===== src/rtl/div_unit_if.sv =====
// rtl/div_unit_if.sv - request/result signal bundle for the signed divider
interface div_unit_if;
  logic        start;
  logic [31:0] dividend;
  logic [31:0] divisor;
  logic        busy;
  logic        done;
  logic        div0;
  logic [31:0] hi;
  logic [31:0] lo;

  modport master (
    output start, dividend, divisor,
    input  busy, done, div0, hi, lo
  );

  modport slave (
    input  start, dividend, divisor,
    output busy, done, div0, hi, lo
  );
endinterface


===== src/rtl/div_unit.sv =====
// rtl/div_unit.sv - 32-bit signed restoring divider, quotient to lo, remainder to hi
module div_unit (
  input logic       clk,
  input logic       reset,
  div_unit_if.slave bus
);

  typedef enum logic [1:0] {IDLE, RUN, FIX} state_t;

  state_t      state, state_nx;
  logic [5:0]  count;
  logic [31:0] rem, quo, dsr;
  logic        dvd_neg, sign_diff;
  logic [31:0] hi_r, lo_r;
  logic        done_r, div0_r;

  logic        accept, accept_zero, step, finish;
  logic [31:0] dvd_abs, dsr_abs;
  logic [31:0] rem_sh;
  logic [32:0] trial;

  assign dvd_abs = bus.dividend[31] ? (~bus.dividend + 32'd1) : bus.dividend;
  assign dsr_abs = bus.divisor[31]  ? (~bus.divisor  + 32'd1) : bus.divisor;

  // rem stays below dsr (at most 2^31), so its top bit is always clear before the shift
  assign rem_sh = {rem[30:0], quo[31]};
  assign trial  = {1'b0, rem_sh} - {1'b0, dsr};

  always_comb begin
    state_nx    = state;
    accept      = 1'b0;
    accept_zero = 1'b0;
    step        = 1'b0;
    finish      = 1'b0;
    case (state)
      IDLE: begin
        if (bus.start) begin
          if (bus.divisor == 32'd0) begin
            accept_zero = 1'b1;
          end else begin
            accept   = 1'b1;
            state_nx = RUN;
          end
        end
      end
      RUN: begin
        step = 1'b1;
        if (count == 6'd31) state_nx = FIX;
      end
      FIX: begin
        finish   = 1'b1;
        state_nx = IDLE;
      end
      default: state_nx = IDLE;
    endcase
  end

  always_ff @(posedge clk or negedge reset) begin
    if (!reset) state <= IDLE;
    else        state <= state_nx;
  end

  always_ff @(posedge clk or negedge reset) begin
    if (!reset) begin
      count     <= 6'd0;
      rem       <= 32'd0;
      quo       <= 32'd0;
      dsr       <= 32'd0;
      dvd_neg   <= 1'b0;
      sign_diff <= 1'b0;
      hi_r      <= 32'd0;
      lo_r      <= 32'd0;
      done_r    <= 1'b0;
      div0_r    <= 1'b0;
    end else begin
      done_r <= 1'b0;
      if (accept) begin
        rem       <= 32'd0;
        quo       <= dvd_abs;
        dsr       <= dsr_abs;
        dvd_neg   <= bus.dividend[31];
        sign_diff <= bus.dividend[31] ^ bus.divisor[31];
        count     <= 6'd0;
        div0_r    <= 1'b0;
      end
      if (accept_zero) begin
        div0_r <= 1'b1;
        done_r <= 1'b1;
      end
      if (step) begin
        rem   <= trial[32] ? rem_sh : trial[31:0];
        quo   <= {quo[30:0], ~trial[32]};
        count <= count + 6'd1;
      end
      if (finish) begin
        lo_r   <= sign_diff ? (~quo + 32'd1) : quo;
        hi_r   <= dvd_neg   ? (~rem + 32'd1) : rem;
        done_r <= 1'b1;
      end
    end
  end

  assign bus.busy = (state == RUN) || (state == FIX);
  assign bus.done = done_r;
  assign bus.div0 = div0_r;
  assign bus.hi   = hi_r;
  assign bus.lo   = lo_r;

endmodule

===== src/flat_wrapper.sv =====
// flat-port wrapper written by rule: the top's interface ports become plain ports
module div_unit_flat 
  (clk, reset, bus_start, bus_dividend, bus_divisor, bus_busy, bus_done, bus_div0, bus_hi, bus_lo);
  div_unit_if bus_i ();
  input logic clk;
  input logic reset;
  input wire logic [$bits(bus_i.start)-1:0] bus_start;
  input wire logic [$bits(bus_i.dividend)-1:0] bus_dividend;
  input wire logic [$bits(bus_i.divisor)-1:0] bus_divisor;
  output wire logic [$bits(bus_i.busy)-1:0] bus_busy;
  output wire logic [$bits(bus_i.done)-1:0] bus_done;
  output wire logic [$bits(bus_i.div0)-1:0] bus_div0;
  output wire logic [$bits(bus_i.hi)-1:0] bus_hi;
  output wire logic [$bits(bus_i.lo)-1:0] bus_lo;
  assign bus_i.start = bus_start;
  assign bus_i.dividend = bus_dividend;
  assign bus_i.divisor = bus_divisor;
  assign bus_busy = bus_i.busy;
  assign bus_done = bus_i.done;
  assign bus_div0 = bus_i.div0;
  assign bus_hi = bus_i.hi;
  assign bus_lo = bus_i.lo;
  div_unit u_core (.clk(clk), .reset(reset), .bus(bus_i));
endmodule

===== config.mk =====
export PLATFORM = ihp-sg13g2
export DESIGN_NAME = div_unit_flat
export DESIGN_NICKNAME = d
export VERILOG_FILES = /design/src/rtl/div_unit_if.sv /design/src/rtl/div_unit.sv /design/src/flat_wrapper.sv
export SDC_FILE = /design/constraint.sdc
export NUM_CORES = 1
export LEC_CHECK = 0
export BUFFER_PORTS_ARGS = -buffer_cell sg13g2_buf_1
export CORE_ASPECT_RATIO = 1.4
export CORE_UTILIZATION = 50
export CTS_BUF_LIST = sg13g2_buf_2 sg13g2_buf_4 sg13g2_buf_8
export CTS_CLUSTER_SIZE = 5
export DETAILED_ROUTE_END_ITERATION = 8
export MAX_ROUTING_LAYER = Metal4
export PLACE_DENSITY_LB_ADDON = 0.15
export SLEW_MARGIN = 20
export SYNTH_ARGS = -nofsm -noshare
export SYNTH_HDL_FRONTEND = slang
export SYNTH_SLANG_ARGS = --single-unit

===== constraint.sdc =====
create_clock -name clk -period 2.5 [get_ports clk]
set_input_delay 0.25 -clock clk [delete_from_list [all_inputs] [get_ports clk]]
set_output_delay 0.25 -clock clk [all_outputs]
set_load 0.005 [all_outputs]

---- Yosys cells after proc, flatten, opt, wreduce, memory -nomap -nowiden ----
Index checks and enable logic that the tools add are counted.
storage, ports and cells
  output and inout port bits .............. 67
  word-level logic and storage cells ...... 62
  input port bits ......................... 67
  register bits after elaboration ......... 172
cells by class
  bitwise operators ....................... 6
  equality and inequality tests ........... 6
  mux-type cells .......................... 27
  $add $sub $neg .......................... 6
  reductions and logical operators ........ 6
operators with widths
  kind                                                    number
  2-to-1 mux 32 bit                                       9
  adder 32 x 1 -> 32 bit (second input constant)          4
  inverter 32 bit                                         4
  subtractor 32 x 32 -> 33 bit                            1
  zero test 32 bit                                        1
  2-to-1 mux 1 bit                                        12
  2-to-1 mux 6 bit                                        2
  adder 6 x 1 -> 6 bit (second input constant)            1
  equality test 6 x 5 -> 1 bit (second input constant)    1
  2-to-1 mux 2 bit                                        3
  inequality test 2 bit (second input constant)           2
  case mux 2 bit (2 select lines)                         1
  nonzero test 2 bit                                      2
  AND reduction 3 bit                                     1
  equality test 2 x 1 -> 1 bit (second input constant)    1
  equality test 2 bit (second input constant)             1
  zero test 2 bit                                         1
  inequality test 2 x 1 -> 1 bit (second input constant)  1
  logical OR 1 bit                                        1
  inverter 1 bit                                          1
  bitwise XOR 1 bit                                       1

---- Depth between registers and ports, before layout ----
Gate-level depths: netlist (run 1).
  depth in word-level cells ............... 6
  depth in mapped cells ................... 16
  depth with buffers taken out ............ 12

---- Worst setup path before layout (run 1) ----
No wires, ideal clock.
  path kind ............................... reg-to-reg
  start ................................... register u_core.rem[1]
  end ..................................... register u_core.rem[28]
  stages on the path, launching flop included .. 17
  setup time .............................. 0.121 ns
  clock period less this slack ............ 2.339 ns
  data arrival time ....................... 2.218 ns
  buffers on the path ..................... 4
  setup slack ............................. 0.161 ns
  required time ........................... 2.379 ns
  path through ............................ dfrbpq_1 > buf_16 > nor2b_2 > a21oi_1 > a221oi_1 > a221oi_1 > nor4_2 > or3_1 > buf_8 > a22oi_1 > a221oi_1 > o21ai_1 > buf_8 > a21o_2 > buf_8 > or4_1 > nand3_1
between the ends
  cells in the longest elaborated chain, start to end .. 3
RTL lines
  element                       RTL line        RTL
  start, declared               div_unit.sv:12  logic [31:0] rem, quo, dsr;
  start signal, assigned        div_unit.sv:91  rem <= trial[32] ? rem_sh : trial[31:0];
  subtractor 32 x 32 -> 33 bit  div_unit.sv:27  assign trial = {1'b0, rem_sh} - {1'b0, dsr};
  2-to-1 mux 32 bit             div_unit.sv:91
  2-to-1 mux 32 bit             div_unit.sv:90  if (step) begin
Every way passes these cells.
A chain may end at the register's enable or synchronous reset.

---- Worst setup path after layout (run 1) ----
  start ................................... register u_core.dsr[15]
  end ..................................... register u_core.rem[1]
between the ends
  cells in the longest elaborated chain, start to end .. 3
RTL lines
  element                       RTL line        RTL
  start, declared               div_unit.sv:12
  start signal, assigned        div_unit.sv:80  dsr <= dsr_abs;
  subtractor 32 x 32 -> 33 bit  div_unit.sv:27
  2-to-1 mux 32 bit             div_unit.sv:91
  2-to-1 mux 32 bit             div_unit.sv:90
Every way passes these cells.

==> results.txt, run 1 <==
The routed via count is between 10000 and 15000. Headroom to the max-slew limit came out at 84.2%. The final setup TNS came out at 0 ns. The number of buffers inserted for hold repair after clock tree synthesis is 0. The number of max-fanout violations in the final report was 1.

The per-cell routed wire length is 25.4 um. By instance count, the leading cell after synthesis is sg13g2_nand2_1. The biggest area contributor in the post-synthesis netlist is sg13g2_dfrbpq_1. The number of H-tree levels is 5. The proportion of layout cells with a drive suffix above 1 is 6.63%.

The total of flip-flops plus latches after synthesis came out at 172. The aggregate global-route resource usage came out at 13.9%. Clock tree synthesis selected as its root buffer the cell sg13g2_buf_8.

The flow ran to the end, but the final reports show violations. The global-route wire length before repair is 67400 um. The number of max-slew violations in the final report came out at 0. The die is 275 um tall. 0 antenna diodes ended up in the layout. The netlist uses 39 different library cells. The count of unresolved DRC violations after routing is 0. The share of the synthesized area in the top cell type is 40.9%. The effective utilization at floorplan came out at 50.6%.

The number of clock sinks seen by CTS came out at roughly 170. The number of CTS-inserted buffers is 49. Sorting the synthesized cells by how often they occur yields sg13g2_nand2_1, sg13g2_o21ai_1, sg13g2_dfrbpq_1. The filler-free cell count of the finished design is around 1700. Counting along the longest clock path gives a buffer depth of 3. The startpoint type of the worst setup path is a flip-flop. The data required time at the worst endpoint came out at around 2.7 ns. The synthesis warning total is 1. The data arrival at the endpoint of the critical path is 2.61 ns. The core outline area came out at 40700 um^2. The number of cells in the design after placement came out at 1631.

The initial antenna violation count was 0. Wires add up to about 43000 um. The iteration count of the initial detailed-routing pass is 4. In this run the cell area of the synthesized design comes to 20600 um^2.

The final reports fail on max-fanout violations. The final critical delay including setup and external delays came out at 2.44 ns. The number of fillers in the final layout is 2269.

The number of global-route vias before repair is 10400. At the end of routability-driven placement, the weighted congestion stood at 0.722. STA classifies the critical path endpoint as a flip-flop. The clock tree skew after final layout is 0.0105 ns. Setup repair after global routing could not meet its margin everywhere. TritonCTS built the clock tree.

Row generation in the floorplan step produced 63 rows. Summed over all nets, the half-perimeter wirelength after detailed placement is 34200 um. After synthesis, the cell types taking the most area are sg13g2_dfrbpq_1, sg13g2_o21ai_1, sg13g2_nand2_1. The synthesized netlist cell count came out at between 1000 and 1500. The static leakage power is 1190 nW. The number of setup violations in the final report came out at 0. After detailed routing, the number of vias per cell comes to 6.07.

The number of input and output port buffers inserted came out at 133. The setup path with the least slack is of type reg2reg. The signed area change from the synthesized netlist to the final layout is 15.0%. The final count of hold timing violations came out at 0. The area of the die came out at 56800 um^2.

The CTS clock-pin slew for the worst setup and hold paths came out at 0.03 ns. The min-delay analysis places its worst path in the category in2reg. Entering global routing, the biggest net connects 17 pins.

The most used flip-flop cell after synthesis is sg13g2_dfrbpq_1. The sequential share of the synthesized area is 40.9%. The total power per unit cell area is 589 nW/um^2. The highest attainable clock frequency is between 400 and 500 MHz.

The tap cell instance count came out at 0. The hold slack came out at between 0.15 and 0.2 ns. The total overflow left after global routing is 0. The minimum setup slack among reg-to-reg paths came out at 0.06 ns. The total nets after synthesis is 1458. A synthesized cell averages 14.8 um^2. The number of routed nets with antenna violations came out at 0. The measured slew at the worst slew-check pin came out at slightly below 0.4 ns. The number of nets in the final layout came out at roughly 1800. The highest fanout seen on the critical path came out at 8.

The clock latency at the later pin of the worst-skew pair came out at 0.31 ns. The highest ir drop seen on vdd came out at 24400 uV. The I/O pin total came out at 134.

The DRC marker count from the first detailed-route iteration is 544. The reported max-cap violation count came out at 0. In this run the horizontal extent of the chip is about 210 um. Dividing the final minimum period by the clock period gives 97.6%. Cells fill 58.2% of the core in the end.
## layer usage
metal   GRT usage [%]  wire length [um]
Metal4          0.138              1040
Metal3           14.4             17400
Metal2           27.0             24900
Metal5              -                 0
## stage by stage
step           power [mW]  area (um^2)  setup slack [ns]
2_1_floorplan        10.2        20600             0.161
3_3_place_gp         11.4        22300            0.0457
3_5_place_dp         11.4        22300           -0.0209
4_1_cts              13.8        23500            0.0379
5_1_grt              14.8        23700           -0.0613
6_report             13.9        23700            0.0593
## timing repair
| item | in CTS | in global routing |
|---|---|---|
| gates resized for setup | 0 | 12 |
| setup endpoints to repair | 0 | 36 |
| setup buffers | 0 | 14 |
## cell type report
type	instances	area (um^2)	area share (%)
clock inverter	12	65.3	0.276
timing repair buffer	374	3120	13.2
clock buffer	49	1160	4.88
multi-input combinational	1046	10600	44.9
inverter	52	285	1.20
sequential	172	8430	35.6
## worst max-delay path, cell delays in order, from the launching register on
cell             delay [ns]
sg13g2_dfrbpq_1        0.27
sg13g2_xnor2_1         0.13
sg13g2_nand4_1         0.18
sg13g2_nor3_2          0.16
sg13g2_inv_1           0.06
sg13g2_nor4_2          0.21
sg13g2_buf_1           0.12
sg13g2_or4_2           0.11
sg13g2_nand3b_1        0.11
sg13g2_o21ai_1         0.14
sg13g2_nand3_1         0.16
sg13g2_buf_8           0.15
sg13g2_buf_2           0.11
sg13g2_a221oi_1        0.16
sg13g2_xnor2_1         0.10
sg13g2_o21ai_1         0.12
## state kept, by name, indices dropped and copies added (netlist names), 2 cells and up
signal and count:
u_core.bus.hi 32, u_core.bus.lo 32, u_core.count 6, u_core.dsr 32
u_core.quo 32, u_core.rem 32, u_core.state 2
## worst paths after layout
kind / end / cells past startpoint / startpoint
setup / recovery: u_core.rem[1] / 15 / u_core.dsr[15]
hold / removal: u_core.quo[28] / 3 / bus_dividend[28]
setup reg to reg: u_core.rem[1] / 15 / u_core.dsr[15]
hold reg to reg: u_core.bus.hi[12] / 2 / u_core.bus.hi[12]
max in group asynchronous: u_core.rem[10] / 4 / reset
min in group asynchronous: u_core.bus.lo[11] / 1 / reset
## where the power goes
part	switching, mW	internal, mW
logic	3.16	2.72
registers	0.675	5.07
clock network	0.858	1.45
## kinds of logic (layout without fill, tap and decap cells)
group	after synthesis	after routing	synth area share [%]
AND/OR/NAND/NOR	536	536	22.6
buffers and inverters	173	487	7.51
multiplexers	4	4	0.353
XOR/XNOR	175	175	12.3
AO/OA/AOI/OAI	331	331	16.2
flip-flops	172	172	40.9
## cells in the final DEF, fill, tap and decap left out, drive strengths merged
master,count
buf,423
nand2,242
o21ai,204
dfrbpq,172
xnor2,103
xor2,72
inv,64
nor2,63
a221oi,41
nand2b,39
a22oi,38
a21oi,36
nand3,36
nor2b,28
or2,25
nor4,22
nor3,19
nand4,15
and2,13
or4,13
or3,13
a21o,12
nand3b,6
mux2,4
and3,1
and4,1
(Power assumes the default switching activity.)
==> run 2, diff against run 1 <==
Settings changed: HOLD_SLACK_MARGIN set to 0.15, PLACE_DENSITY set to 0.78, PLACE_DENSITY_LB_ADDON 0.15 to unset.
==> results.txt, run 2 (synthesis results as in run 1) <==
The clock tree skew after final layout came out at approximately 0.011 ns. The detailed placer's ending HPWL came out at 33300 um. The data required time at the worst endpoint came out at 2.68 ns.

The number of global-route vias before repair came out at around 10000. Dividing the detail-routed via count by the number of cells gives a little over 6. The number of H-tree levels is 5. The highest attainable clock frequency is between 400 and 500 MHz. The maximum number of pins on one net before global-route repair came out at 17. In this run the remaining antenna-violating nets after routing total 0.

The checks that failed: max-fanout violations. The routed layout has 10400 vias. In this run the power density over the cells is 591 nW/um^2. Among all stages on the critical path, the largest delay is contributed by sg13g2_a221oi_1. Across the VDD grid, the largest voltage drop is 7530 uV. Walking the worst path, the cells encountered are nor2b_2, a221oi_1, a221oi_1, a221oi_1, nor4_2, or3_1, a22oi_1, a221oi_1, o21ai_1, buf_4, buf_4, a221oi_1, xnor2_1, o21ai_1. The tightest slew margin relative to the limit came out at 82.3%. The sum of routed wire segments on Metal2 is ~24000 um. The number of CTS-inserted buffers is 49.

The CTS clock-pin slew for the worst setup and hold paths is 0.03 ns. The most frequent standard cell in the layout excluding fill and tap cells is sg13g2_buf_1. The number of max-fanout violations in the final report came to 1. At the placement stage, the worst setup path has a slack of -0.0543 ns.

In the layout the commonest cells are sg13g2_buf_1, sg13g2_nand2_1, sg13g2_o21ai_1, sg13g2_dfrbpq_1, sg13g2_xnor2_1. For this design, the sink count on the clock tree is approximately 170. Setup repair after global routing could not meet its margin everywhere. The effective utilization at floorplan is approximately half.

The horizontal extent of the die came out at 206 um. The die covers 56800 um^2. The clock latency at the later pin of the worst-skew pair came out at approximately 0.31 ns. The reported max-cap violation count came out at 0. The initial antenna violation count is 0. The tap cell instance count came out at 0.

The count of unresolved DRC violations after routing is 0. The total global routing overflow came out at 0. Buffers placed on the I/O ports in this run total approximately 130. The stage delay of the slowest cell on the critical path came out at 0.25 ns. Data on the critical path arrives at its endpoint at 2.61 ns.

The proportion of layout cells with a drive suffix above 1 came out at 6.16%. The sum of Metal4 wire segment lengths after detailed routing is 2330 um. STA classifies the critical path endpoint as a flip-flop. The core outline area came out at around 41000 um^2. The worst path uses 97.0% of the clock period. Clock tree synthesis selected as its root buffer the cell sg13g2_buf_8. The floorplan has 63 rows. The number of max-slew violations in the final report is 0.

The final count of hold timing violations came out at 0. The Metal3 wire length came out at 16000 um. The aggregate global-route resource usage is 13.4%.

The first global-routing pass estimated 66200 um of wire. Among the stages of the critical path, the cell type that occurs most often is sg13g2_a221oi_1. Along the worst path, the maximum fanout reaches 6.

The clock passes through at most 3 buffers. The I/O pin total is 134. By startpoint and endpoint, the worst setup path is classified as reg2reg. Measured along the y axis, the die boundary spans about 280 um.

The run finished, with violations left. The final layout contains 1729 nets. For this block, the initial DRC count from the detailed router was about 670.

Hold repair after CTS inserted 0 buffers. After detailed routing, the average wire length per cell comes to around 25 um. The signed area change from the synthesized netlist to the final layout is 12.8%. The iteration count of the initial detailed-routing pass came out at 5.

The measured slew at the worst slew-check pin is 0.444 ns. After layout, the worst setup slack is around 0.076 ns. The final core area utilization came out at 57.0%. The path type of the worst min-delay path is in2reg. TritonCTS built the clock tree.

The final critical delay including setup and external delays is 2.42 ns. The routability congestion estimate is 0.670. Setup violations remaining at the end of the flow were counted as 0. The number of antenna diodes in the final layout is 0. The static leakage power came out at around 1200 nW. The aggregate routed wire length is 42500 um.

The startpoint type of the worst setup path is a flip-flop.
[run 2: changes by cell type in the layout (fill, tap and decap cells not counted), sizes merged]
cell	previous run	this run
buf	423	390
[run 2: timing repair]
action	in CTS	in global routing
setup buffers	0	14
endpoints found under the setup margin	0	38
resized for setup	0	15
[run 2: worst max-delay path: cells and delay by family, from the launching register on]
kind            cells  cell delay [ns]
simple gates        3             0.51
xor+xnor            1             0.14
buf+inv             2             0.21
flops               1             0.21
compound gates      8             1.25
[run 2: worst paths after layout]
kind                                   start  cells past startpoint                 to  slack (ns)
max reg2reg                    u_core.rem[1]                     14     u_core.rem[15]        0.08
min reg2reg                u_core.bus.hi[18]                      2  u_core.bus.hi[18]        0.28
min in group asynchronous              reset                      1     u_core.dsr[13]        0.28
max                            u_core.rem[1]                     14     u_core.rem[15]        0.08
max in group asynchronous              reset                      4      u_core.rem[0]        1.57
min                          bus_divisor[10]                      3     u_core.dsr[10]        0.19
[run 2: cell type report]
cell class	instances	area [um^2]
Clock inverter	12	65.3
Timing Repair Buffer	341	2620
Clock buffer	49	1160
Sequential cell	172	8440
Inverter	52	285
Fill cell	2276	17500
Multi-Input combinational cell	1046	10600
[run 2: report_power, final]
part	switching, mW	internal, mW	total, mW
Combinational	3.11	2.54	5.65
Sequential	0.701	5.08	5.78
Clock	0.840	1.45	2.29
[run 2: routing by layer]
layer   vias up  share of wire (%)  GRT usage (%)
Metal1     5405                  -              -
Metal2     4669                 57           26.5
Metal3      306                 38           13.2
Metal4        0                5.5          0.520
Metal5        -                  0              -
[run 2: metrics by stage]
| step | hold slack (ns) | total power [mW] | cell area [um^2] | cells | TNS [ns] |
|---|---|---|---|---|---|
| after floorplan | 0.260 | 10.2 | 20600 | 1391 | 0 |
| after CTS | 0.166 | 13.6 | 23000 | 1659 | 0 |
| after detailed placement | 0.274 | 11.2 | 21800 | 1598 | -0.768 |
| final | 0.193 | 13.7 | 23200 | 1672 | 0 |
| after global placement | 0.267 | 11.0 | 21800 | 1598 | 0 |
| after global routing | 0.181 | 14.6 | 23200 | 1672 | -1.01 |
==> run 3, diff against run 2 <==
Settings changed: PLACE_DENSITY 0.78 to 0.76.
Clock period 2.5 ns to 2.8 ns, I/O delays scaled along.
==> results.txt, run 3 (synthesis results as in run 1) <==
The number of buffers between clock root and the deepest sink came out at 3. Among all stages on the critical path, the largest delay is contributed by sg13g2_or3_2. The routed design has slightly above 40000 um of wire. The routed via count is 10300. The largest single stage delay on the critical path is 0.25 ns. The number of max-slew violations in the final report is 0. The path type of the worst min-delay path is in2reg. Input and output buffers added on the ports amount to 133. The detailed placer's ending HPWL came out at between 30000 and 40000 um. The per-cell routed wire length came out at 25.6 um. The most frequent standard cell in the layout excluding fill and tap cells is sg13g2_buf_1. The number of fillers in the final layout is 2282. The static leakage power is 1240 nW. Summed over all failing endpoints, the final setup total negative slack is 0 ns. The highest fanout seen on the critical path is 7. The die covers 56800 um^2. The tap cell instance count came out at 0.

The startpoint type of the worst setup path is a flip-flop. The total power consumption of the routed design came out at 12.0 mW. The total global routing overflow came out at 0.

The final reports fail on max-fanout violations. The clock latency at the later pin of the worst-skew pair came out at 0.32 ns. The effective utilization at floorplan is 50.6%.

The number of global-route vias before repair is roughly 10000. In this run the worst setup path begins at u_core.rem[1]. Clock-pin slew was measured on the worst setup and hold paths at 0.03 ns. The signed area change from the synthesized netlist to the final layout is 10.2%. The I/O pin total is about 130. In this run the remaining antenna-violating nets after routing total 0.

For the worst flop-to-flop path, the logic depth is 12. The data arrival at the endpoint of the critical path came out at 2.79 ns. The die is about 210 um wide. Clock tree synthesis selected as its root buffer the cell sg13g2_buf_8.

The number of H-tree levels came out at 5. The startpoint identified for the worst register-to-register timing path is u_core.rem[1]. The tree built by TritonCTS fans out to between 150 and 200 sinks. The multi-input combinational cells in the finished layout cover a total of between 10000 and 15000 um^2.

Setup violations remaining at the end of the flow were counted as 0. The congestion estimate from routability-driven global placement came to 0.690. For this run, the post-layout net count is about 1700. In the routed layout, each cell is associated on average with a via count of 6.33. The die extent in y came out at approximately 280 um. The first global-routing pass estimated 65300 um of wire. The maximum number of pins on one net before global-route repair came out at 17. The worst register-to-register path ends at u_core.bus.hi[31]. By instance count, the cell type seen most on the critical path is sg13g2_or4_1. The core outline area came out at 40700 um^2.

The number of cells on the worst hold path came out at 3. The data required time at the worst endpoint is 2.98 ns. Cells fill 55.7% of the core in the end. The highest ir drop seen on vdd is 8810 uV.

The tightest slew margin relative to the limit is a little over four fifths. The final design instance area without fill is 22700 um^2. In this run the power density over the cells is 529 nW/um^2. The initial antenna violation count is 0. The measured slew at the worst slew-check pin is 0.378 ns. The first detailed-routing pass ran for 5 iterations. The share of the clock period used by the worst path after layout is between 90 and 100%. For the final database, setup skew stands at 0.00959 ns. The final critical delay including setup and external delays came out at 2.61 ns. STA classifies the critical path endpoint as a flip-flop. The clock tree from TritonCTS is built. The number of CTS-inserted buffers is 49. The worst hold path begins at bus_dividend[28]. Walking the worst path, the cells encountered are or3_2, or4_1, or4_1, or4_1, nor4_2, nand3_1, or4_1, nand3b_1, nor3_1, a21oi_1, xnor2_1, o21ai_1. The DRC marker count from the first detailed-route iteration is 659.

The reported max-cap violation count came out at 0. The critical path is of the reg2reg type. The hold-critical path endpoint is u_core.quo[28]. The count of unresolved DRC violations after routing is 0.

In the final layout, the share of cells above drive strength 1 is 4.75%. The total inserted antenna cells is 0. Derived from the worst setup path, the maximum achievable clock frequency is 384 MHz. The cell row count is 63. The minimum setup slack among reg-to-reg paths is 0.19 ns. The final count of hold timing violations is 0. The cell area after placement is 21400 um^2.

Setup repair after global routing left no endpoint under its margin. The aggregate global-route resource usage is 13.3%. The number of max-fanout violations in the final report is 1. The flow ran to the end, but the final reports show violations. The sequential cell area in the final layout came out at roughly 8400 um^2. The top cell types in the final layout, fill and taps aside, are sg13g2_buf_1, sg13g2_nand2_1, sg13g2_o21ai_1, sg13g2_dfrbpq_1, sg13g2_xnor2_1.
-- run 3: how the worst max path moves through the flow --
| stage | endpoint | slack, ns | cells after the start |
|---|---|---|---|
| after global placement | u_core.quo[15] | 0.18 | 15 |
| after detailed placement | u_core.quo[9] | 0.04 | 15 |
| final | u_core.bus.hi[31] | 0.19 | 12 |
| after floorplan | u_core.rem[28] | 0.46 | 16 |
| after global routing | u_core.bus.hi[31] | 0.02 | 12 |
| after CTS | u_core.bus.hi[31] | 0.19 | 12 |
-- run 3: per-stage QoR --
step	cells	setup slack, ns	hold WS (ns)
2_1_floorplan	1391	0.461	0.260
3_3_place_gp	1556	0.182	0.269
3_5_place_dp	1556	0.0417	0.274
4_1_cts	1617	0.189	0.190
5_1_grt	1621	0.0173	0.189
6_report	1621	0.193	0.209
-- run 3: routing by layer --
metal   routed length [um]  part of all wire [%]  global-route usage [%]
Metal5                   0                     0                       -
Metal4                2420                   5.8                   0.765
Metal3               16100                    39                    13.5
Metal2               23000                    55                    25.8
-- run 3: power by group --
part | total, mW | internal [mW] | switching, mW
registers | 5.22 | 4.53 | 0.690
logic | 4.72 | 2.08 | 2.64
clock network | 2.05 | 1.29 | 0.753
-- run 3: worst max-delay path, delay by kind of cell, from the launching register on --
family	cells	cell delay [ns]
and+or+nand+nor	9	1.93
DFF	1	0.24
AOI/OAI and AO/OA	2	0.20
xor gates and xnor gates	1	0.12
-- run 3: layout make-up --
type / count / share of cell area (%)
Clock buffer: 49 / 5.10
Clock inverter: 12 / 0.288
Inverter: 52 / 1.26
Multi-Input combinational cell: 1046 / 46.8
Sequential cell: 172 / 37.2
Timing Repair Buffer: 290 / 9.41
-- run 3: what timing repair did --
action / in CTS / in global routing
hold buffers: 0 / 0
setup buffers: 0 / 4
resized for setup: 0 / 0
setup endpoints to repair: 0 / 9
